File: src/rtl/ss_entrada.sv
// Operand input stage for the Booth multiplier: synchronises and debounces the
// push-button, latches A/B on each press. Optional: SS_ENTRADA_STICKY_VALID_EN.
module ss_entrada #(
  parameter int WIDTH           = 4,
  parameter int SYNC_STAGES     = 2,
  parameter int DEBOUNCE_CYCLES = 2
) (
  input  logic             clk,
  input  logic             rst,
  input  logic [WIDTH-1:0] A,
  input  logic [WIDTH-1:0] B,
  input  logic             boton,
  output logic             valid,
  output logic [WIDTH-1:0] _A,
  output logic [WIDTH-1:0] _B
);

  localparam int CW = (DEBOUNCE_CYCLES > 1) ? $clog2(DEBOUNCE_CYCLES) : 1;
  localparam logic [CW-1:0] CNT_MAX = CW'(DEBOUNCE_CYCLES - 1);

  logic [SYNC_STAGES-1:0] r_sync;
  logic [SYNC_STAGES-1:0] w_sync_d;
  logic                   w_b_sync;
  logic                   r_db;
  logic [CW-1:0]          r_cnt;
  logic                   w_rise;
  logic                   r_valid;
  logic [WIDTH-1:0]       r_a;
  logic [WIDTH-1:0]       r_b;

  // Pure wiring into each stage; boton reaches the first flop untouched.
  genvar gi;
  generate
    for (gi = 0; gi < SYNC_STAGES; gi++) begin : g_sync
      if (gi == 0) begin : g_first
        assign w_sync_d[gi] = boton;
      end else begin : g_rest
        assign w_sync_d[gi] = r_sync[gi-1];
      end
    end
  endgenerate

  assign w_b_sync = r_sync[SYNC_STAGES-1];

  // A press is the edge where db is about to go 0->1.
  assign w_rise = w_b_sync && !r_db && (r_cnt == CNT_MAX);

  always_ff @(posedge clk) begin
    if (rst) begin
      r_sync <= '0;
    end else begin
      r_sync <= w_sync_d;
    end
  end

  always_ff @(posedge clk) begin
    if (rst) begin
      r_db  <= 1'b0;
      r_cnt <= '0;
    end else if (w_b_sync == r_db) begin
      r_cnt <= '0;
    end else if (r_cnt == CNT_MAX) begin
      r_db  <= w_b_sync;
      r_cnt <= '0;
    end else begin
      r_cnt <= r_cnt + 1'b1;
    end
  end

  always_ff @(posedge clk) begin
    if (rst) begin
      r_a     <= '0;
      r_b     <= '0;
      r_valid <= 1'b0;
    end else begin
      if (w_rise) begin
        r_a <= A;
        r_b <= B;
      end
`ifdef SS_ENTRADA_STICKY_VALID_EN
      r_valid <= r_valid | w_rise;
`else
      r_valid <= w_rise;
`endif
    end
  end

  assign valid = r_valid;
  assign _A    = r_a;
  assign _B    = r_b;

endmodule

File: config.mk
export PLATFORM = asap7
export DESIGN_NAME = ss_entrada
export DESIGN_NICKNAME = d
export VERILOG_FILES = /design/src/rtl/ss_entrada.sv
export SDC_FILE = /design/constraint.sdc
export NUM_CORES = 1
export LEC_CHECK = 0
export BUFFER_PORTS_ARGS = -buffer_cell BUFx2_ASAP7_75t_R
export CAP_MARGIN = 10
export CORE_AREA = 1 1 5.1 5.3
export CORNER = BC
export DETAILED_ROUTE_END_ITERATION = 8
export DIE_AREA = 0 0 6.1 6.3
export PLACE_DENSITY = 0.74
export SLEW_MARGIN = 20
export SYNTH_ARGS = -nofsm -noshare
export SYNTH_HDL_FRONTEND = slang
export SYNTH_SLANG_ARGS = --single-unit
File: constraint.sdc
# times in ps, capacitances in fF
create_clock -name clk -period 210 [get_ports clk]
set_input_delay 42 -clock clk [delete_from_list [all_inputs] [get_ports clk]]
set_output_delay 42 -clock clk [all_outputs]
set_load 5 [all_outputs]
==> results of run 1 <==
==> flip-flops by register name, summed over array words and instances, names as in the netlist <==
name,count
_A,4
_B,4
r_sync,2
r_cnt,1
r_db,1
valid,1
==> synthesized netlist by cell type, drive strengths merged <==
cell	instances	area, um2
BUF	3	0.3645
AND3	2	0.2916
OR4	8	0.8165
NAND2	1	0.08748
NOR2	1	0.08748
OA211	9	1.050
XOR2	1	0.1604
INV	13	0.6415
AND2	2	0.1750
DFFHQN	13	3.791
==> final cells by class <==
type	instances	area, um2	share of cell area
flip-flops and latches	13	3.791	0.3927
inverters	13	0.6415	0.06647
repair buffers	19	1.385	0.1435
multi-input cells	24	2.668	0.2764
clock buffers	4	0.2916	0.03021
well taps	30	0.8748	0.09063
==> power by group through the flow <==
stage | clock [W] | combinational [W] | sequential, W
final | 0.0000554 | 0.0000146 | 0.000100
after global routing | 0.0000591 | 0.0000152 | 0.000100
after CTS | 0.0000564 | 0.0000147 | 0.000100
after detailed placement | 0 | 0.0000146 | 0.000104
after global placement | 0 | 0.0000146 | 0.000103
after floorplan | 0 | 0.0000127 | 0.000102
==> per-stage QoR <==
| stage | hold slack (ps) | power (W) | cells | util | setup slack (ps) |
|---|---|---|---|---|---|
| floorplan | 32.41 | 0.0001142 | 53 | - | 87.90 |
| global placement | 32.85 | 0.0001180 | 99 | 0.5707 | 76.46 |
| detailed placement | 32.83 | 0.0001182 | 99 | 0.5707 | 74.37 |
| CTS | 16.10 | 0.0001712 | 103 | 0.5884 | 70.52 |
| global route | 15.11 | 0.0001746 | 103 | 0.5884 | 66.29 |
| finish | 16.50 | 0.0001701 | 103 | 0.5884 | 71.02 |
==> per-layer routing <==
metal  vias to the layer above  routed length [um]  track usage
M7                           -                   0            0
M6                           0                   0            0
M5                           0                   9      0.03591
M4                          10                  18      0.03555
M3                          34                  50      0.07242
M2                         265                  48      0.07843
M1                         218                   -            -
==> worst min path at each step <==
stage,start,to,depth (start not counted)
after floorplan,r_sync[0],r_sync[1],1
after global placement,r_sync[0],r_sync[1],1
after detailed placement,r_sync[0],r_sync[1],1
after CTS,rst,r_sync[1],2
after global routing,rst,r_sync[1],2
final,rst,r_sync[1],2
==> kinds of logic after synthesis <==
kind of cell	synth area share
buffers and inverters	0.1348
AND/OR/NAND/NOR	0.1953
flip-flops	0.5078
AO/OA/AOI/OAI	0.1406
XOR/XNOR	0.02148
==> out/qor.txt, run 1 <==
status -> completed
Critical-path top delay cell -> DFFHQNx1
Routed Antenna Nets -> 0
aggregate routed wire length -> 127 um
final instance area -> 9.652 um2
first-pass GRT wire length -> 203 um
CP delay by family, top -> flip-flops
total number of vias -> 527
fin crit share -> 0.6618
dpl cell area -> 9.360 um2
GRT Util Overall -> 0.04411
Slew @ Worst Pin -> 64.88 ps
IO Count -> 20
area grow syn2layout -> 29.30%
switch share -> 0.2384
RD Place Congestion -> 0.4817
r2r worst-path depth -> 3
register area share after synthesis -> 0.5078
# rows -> 15
Final Slew Violations -> 0
Final Hold Viols -> 0
largest net degree at the start of global routing -> 13
Initial Util -> 0.4551
critical path class -> flop to output pin
slew margin rel. -> 0.7973
Die Height -> 6.300 um
CTS hold repair buffers -> 0
Cell variety after synth -> 14
Routed WL per cell -> 1.233 um
Seq pwr share -> 0.588
clock root buffer master -> BUFx2
# setup viols final -> 0
Synth Instances -> 53
CTS H-Tree Depth -> 1
Synth Register Bits -> 13
Post-CTS Setup Bufs -> 0
VDD IR max -> 0.003617 V
crit start category -> flop
Max Cap Viol -> 0
FF-to-FF setup slack -> 77 ps
first-pass detailed-route iteration total -> 2
post-CTS resize count -> 0
slowest cell delay on critical path -> 38 ps
RSZ-0062 raised after global routing -> false
Mapped Area -> 7.465 um2
HP Class -> input pin to flop
later-pin clock latency in the skew report -> 30 ps
total CTS buffers -> 3
GRT overflow -> 0
WP buf/inv -> 2
critical path, cell by cell -> INVx1 > BUFx2
worst path arrival time -> 97 ps
port bufs -> 19
residual DRC count -> 0
Yosys warning count -> 1
switching power -> 0.00004054 W
Core Area -> 16.40 um2
most common cell after layout, fill and taps aside -> BUFx2
FF-to-FF End -> _B[0]
Req. time, crit path -> 168 ps
Setup crit end -> _B[0]
Antenna Cells -> 0
final layout net count -> 85
worst r2r src -> r_cnt
ratio of cells with drive above 1 in the final layout -> 0.5205
most frequent cells in the layout -> BUFx2, DFFHQNx1, INVx1
clock tree buffer depth -> 2
DR iter-0 viols -> 15
Sink Count -> 13
Layout fillers -> 103
vias in the first global route -> 521
FMAX -> 7195 MHz
CTS tree -> done
clk_skew -> 1.981 ps
dpl hpwl -> 96.10 um
Clock Power Share -> 0.326
Pwr Density -> 17620 nW/um2
Die ar. -> 38.43 um2
Worst path depth -> 2
CP endpoint kind -> output pin
Internal -> 0.0001295 W
Leak -> 5.758 nW
Setup TNS -> 0 ps
DR vias/cell -> 5.117
Final Critical Period -> 139.0 ps
CTS clk-pin slew, worst paths -> 17 ps
crit path max fanout -> 2
CP startpoint -> _B[0]
Comb power frac -> 0.086
Die Wd -> 6.100 um
Post-Syn Nets -> 64
Avg Cell Area, Syn -> 0.1408 um2
Power figures use the tool's default switching activity.
==> run 2: changes to the inputs <==
==> constraint.sdc (replaced) <==
# times in ps, capacitances in fF
create_clock -name clk -period 130 [get_ports clk]
set_input_delay 26 -clock clk [delete_from_list [all_inputs] [get_ports clk]]
set_output_delay 26 -clock clk [all_outputs]
set_load 5 [all_outputs]
==> run 2 against run 1 <==
  * Setup slack got worse by 64 ps
  * First-iteration DRC count grew 100%
  * Core utilization is 2.2 points higher
  * Die area stayed put
  * Sequential power grew 59%
  * Sequential cell count unchanged
  * Wire length unchanged
  * Final area increased by 3.8%
  * Critical path depth unchanged
  * Total power grew 64%
  * Non-clock buffer count up 3
  * Highest routed layer unchanged
==> out/qor.txt, run 2 (same netlist as run 1, synthesis figures left out) <==
status -> completed
Routed WL per cell -> 1.198 um
critical path class -> flop to output pin
CP endpoint kind -> output pin
Routed Antenna Nets -> 0
aggregate routed wire length -> 127 um
Final Hold Viols -> 0
FMAX -> 8113 MHz
Register Area -> 3.791 um2
Core Area -> 16.40 um2
Layout fillers -> 105
crit path max fanout -> 2
Pwr Density -> 27830 nW/um2
DR iter-0 viols -> 30
clock root buffer master -> BUFx2
IO Count -> 20
DR vias/cell -> 4.887
Final Critical Period -> 123.3 ps
Die Height -> 6.300 um
CTS clk-pin slew, worst paths -> 17 ps
post-CTS resize count -> 0
Leak -> 6.311 nW
RD Place Congestion -> 0.4782
Finished Layout Cells -> 106
first-pass detailed-route iteration total -> 2
CTS H-Tree Depth -> 1
WL M4 -> 16 um
Initial Util -> 0.4551
later-pin clock latency in the skew report -> 30 ps
Final Slew Violations -> 0
Sink Count -> 13
dpl hpwl -> 96.10 um
clk_skew -> 1.555 ps
Req. time, crit path -> 104 ps
final core occ -> 0.6107
final layout net count -> 88
# rows -> 15
fin crit share -> 0.9482
CTS tree -> done
RSZ-0062 raised after global routing -> false
most frequent cells in the layout -> BUFx2, DFFHQNx1, INVx1
port bufs -> 19
first-pass GRT wire length -> 222 um
vias in the first global route -> 529
most common cell after layout, fill and taps aside -> BUFx2
area grow syn2layout -> 34.18%
area of the multi-input gates -> 2.668 um2
Antenna Cells -> 0
Design Power -> 0.0002787 W
crit start category -> flop
slew margin rel. -> 0.8504
Max Cap Viol -> 0
clock tree buffer depth -> 2
ratio of cells with drive above 1 in the final layout -> 0.5395
Slew @ Worst Pin -> 47.87 ps
wire length on M3 -> 47 um
total number of vias -> 518
total CTS buffers -> 3
Post-CTS Setup Bufs -> 0
Final WS setup -> 6.734 ps
worst path arrival time -> 97 ps
GRT Util Overall -> 0.04757
GRT overflow -> 0
Die Wd -> 6.100 um
# setup viols final -> 0
residual DRC count -> 0
Setup TNS -> 0 ps
M2 wire length -> 54 um
placed cell count -> 101
VDD IR max -> 0.005664 V
HP Class -> input pin to flop
Die ar. -> 38.43 um2
Setup WS pre-CTS -> 3.855 ps
largest net degree at the start of global routing -> 13
run 2: layout make-up:
type	instances	area share
Sequential cell	13	0.3785
Multi-Input combinational cell	24	0.2664
Timing Repair Buffer	22	0.1747
Tap cell	30	0.08734
Inverter	13	0.06405
Clock buffer	4	0.02911
run 2: metal layers:
| layer | vias up | share of wire | global-route usage |
|---|---|---|---|
| M1 | 224 | - | - |
| M2 | 254 | 0.43 | 0.1052 |
| M3 | 29 | 0.37 | 0.06672 |
| M4 | 11 | 0.13 | 0.03670 |
| M5 | 0 | 0.063 | 0.03373 |
| M6 | 0 | 0 | 0 |
| M7 | - | 0 | 0 |
run 2: timing repair:
| item | CTS | global route |
|---|---|---|
| hold buffers | 1 | 0 |
| setup endpoints to repair | 0 | 0 |
| endpoints found under the hold margin | 1 | 0 |
run 2: metrics by stage:
step | instance area, um2 | hold WS (ps)
after floorplan | 7.465 | 21.21
after global placement | 9.652 | 32.83
after detailed placement | 9.652 | 33.48
after CTS | 10.02 | 5.142
after global routing | 10.02 | 3.410
final | 10.02 | 5.352
run 2: where the power goes:
part           switching, W  internal, W  leakage, nW
Combinational     0.0000140    0.0000159         4.00
Clock             0.0000489    0.0000409        0.174
Sequential       0.00000361     0.000155         2.13
Total             0.0000665     0.000212         6.31
run 2: worst max-delay path, cell delays in order (launching register included):
cell and delay (ps):
DFFHQNx1 38, INVx1 8, BUFx2 20
run 2: path summary, 6_finish.rpt:
kind                                start   endpoint  slack (ps)  cells past startpoint
worst max-delay path                _B[0]      _B[0]           7                      2
worst min-delay path                boton  r_sync[0]           5                      2
worst max register to register       r_db      _B[0]           9                      3
worst min register to register  r_sync[0]  r_sync[1]          33                      1
==> run 3: changes to the inputs <==
--- a/config.mk
+++ b/config.mk
@@ -12,6 +12,7 @@
 export DETAILED_ROUTE_END_ITERATION = 8
 export DIE_AREA = 0 0 6.1 6.3
 export PLACE_DENSITY = 0.74
+export REMOVE_ABC_BUFFERS = 1
 export SLEW_MARGIN = 20
 export SYNTH_ARGS = -nofsm -noshare
 export SYNTH_HDL_FRONTEND = slang
==> run 3 against run 2 <==
  * Die area unchanged
  * Critical endpoint is now _A[1]
  * Critical path type unchanged
  * First-iteration DRC count decreased by 80%
  * Sequential cell count unchanged
  * Total power decreased by 0.46%
  * Highest routed layer unchanged
==> out/qor.txt, run 3 (same netlist as run 1, synthesis figures left out) <==
status -> completed
post-CTS resize count -> 0
Final Slew Violations -> 0
Layout fillers -> 102
Slew @ Worst Pin -> 46.44 ps
most common cell after layout, fill and taps aside -> BUFx2
fin crit share -> 0.9424
Sink Count -> 13
DR iter-0 viols -> 6
# rows -> 15
dpl cell area -> 9.681 um2
critical path class -> flop to output pin
clk_skew -> 1.690 ps
HP Class -> input pin to flop
RSZ-0062 raised after global routing -> false
Final Hold Viols -> 0
residual DRC count -> 0
area grow syn2layout -> 34.57%
Req. time, crit path -> 104 ps
Die Height -> 6.300 um
critical path, cell by cell -> INVx1 > BUFx2
total CTS buffers -> 3
GRT overflow -> 0
Setup TNS -> 0 ps
Critical-path top delay cell -> DFFHQNx1
final layout net count -> 89
CP delay by family, top -> flip-flops
Max Cap Viol -> 0
GRT Util Overall -> 0.04432
Initial Util -> 0.4551
later-pin clock latency in the skew report -> 30 ps
DR vias/cell -> 4.869
CTS H-Tree Depth -> 1
first-pass GRT wire length -> 208 um
worst path arrival time -> 97 ps
Pwr Density -> 27620 nW/um2
WL M4 -> 19 um
slew margin rel. -> 0.8549
Antenna Cells -> 0
Die ar. -> 38.43 um2
clock tree buffer depth -> 2
slowest cell delay on critical path -> 37 ps
# setup viols final -> 0
crit path max fanout -> 2
aggregate routed wire length -> 123 um
RD Place Congestion -> 0.4799
crit start category -> flop
first-pass detailed-route iteration total -> 3
FF-to-FF setup slack -> 9 ps
CTS tree -> done
VDD IR max -> 0.006275 V
IO Count -> 20
largest net degree at the start of global routing -> 13
port bufs -> 19
wire length on M3 -> 50 um
Routed WL per cell -> 1.150 um
M2 wire length -> 46 um
ratio of cells with drive above 1 in the final layout -> 0.5455
Routed Antenna Nets -> 0
Core Area -> 16.40 um2
FMAX -> 8163 MHz
Die Wd -> 6.100 um
CTS clk-pin slew, worst paths -> 16 ps
Setup WS pre-CTS -> 3.452 ps
dpl hpwl -> 98.70 um
CTS hold repair buffers -> 0
final instance area -> 10.05 um2
Final WS setup -> 7.492 ps
most frequent cells in the layout -> BUFx2, DFFHQNx1, INVx1
Post-CTS Setup Bufs -> 0
total number of vias -> 521
CP endpoint kind -> output pin
vias in the first global route -> 541
Leak -> 6.311 nW
Final Critical Period -> 122.5 ps
clock root buffer master -> BUFx2
WP buf/inv -> 2
-- run 3: changes by cell type in the layout (fill, tap and decap cells not counted), sizes merged --
cell,delta
BUF,+1
-- run 3: layer usage --
layer / up-vias / track usage / share of wire
M7: - / 0 / 0
M6: 0 / 0 / 0
M5: 0 / 0.02829 / 0.049
M4: 10 / 0.03670 / 0.15
M3: 31 / 0.06753 / 0.41
M2: 254 / 0.09194 / 0.37
M1: 226 / - / -
-- run 3: worst paths after layout --
check        startpoint         to  cells after the start
max reg2reg        r_db      _B[3]                      3
max               _A[1]      _A[1]                      2
min reg2reg   r_sync[0]  r_sync[1]                      1
min               boton  r_sync[0]                      2
-- run 3: cell type report --
cell class | instances | area, um2 | share of cell area
Clock buffer | 4 | 0.2916 | 0.02903
Inverter | 13 | 0.6415 | 0.06386
Multi-Input combinational cell | 24 | 2.668 | 0.2656
Sequential cell | 13 | 3.791 | 0.3774
Tap cell | 30 | 0.8748 | 0.08708
Timing Repair Buffer | 23 | 1.779 | 0.1771
-- run 3: power by group --
| group | internal, W | switching (W) | leakage [nW] |
|---|---|---|---|
| sequential | 0.000156 | 0.00000311 | 2.13 |
| clock | 0.0000409 | 0.0000475 | 0.174 |
| combinational | 0.0000160 | 0.0000144 | 4.00 |
| total | 0.000212 | 0.0000650 | 6.31 |
-- run 3: metrics by stage --
stage / hold WS, ps / cells / total power (W) / util
floorplan: 21.21 / 50 / 0.0001808 / -
global placement: 32.89 / 102 / 0.0001939 / 0.5902
detailed placement: 33.08 / 102 / 0.0001940 / 0.5902
CTS: 0.09322 / 106 / 0.0002784 / 0.6080
global route: 4.353 / 107 / 0.0002859 / 0.6124
finish: 6.207 / 107 / 0.0002774 / 0.6124
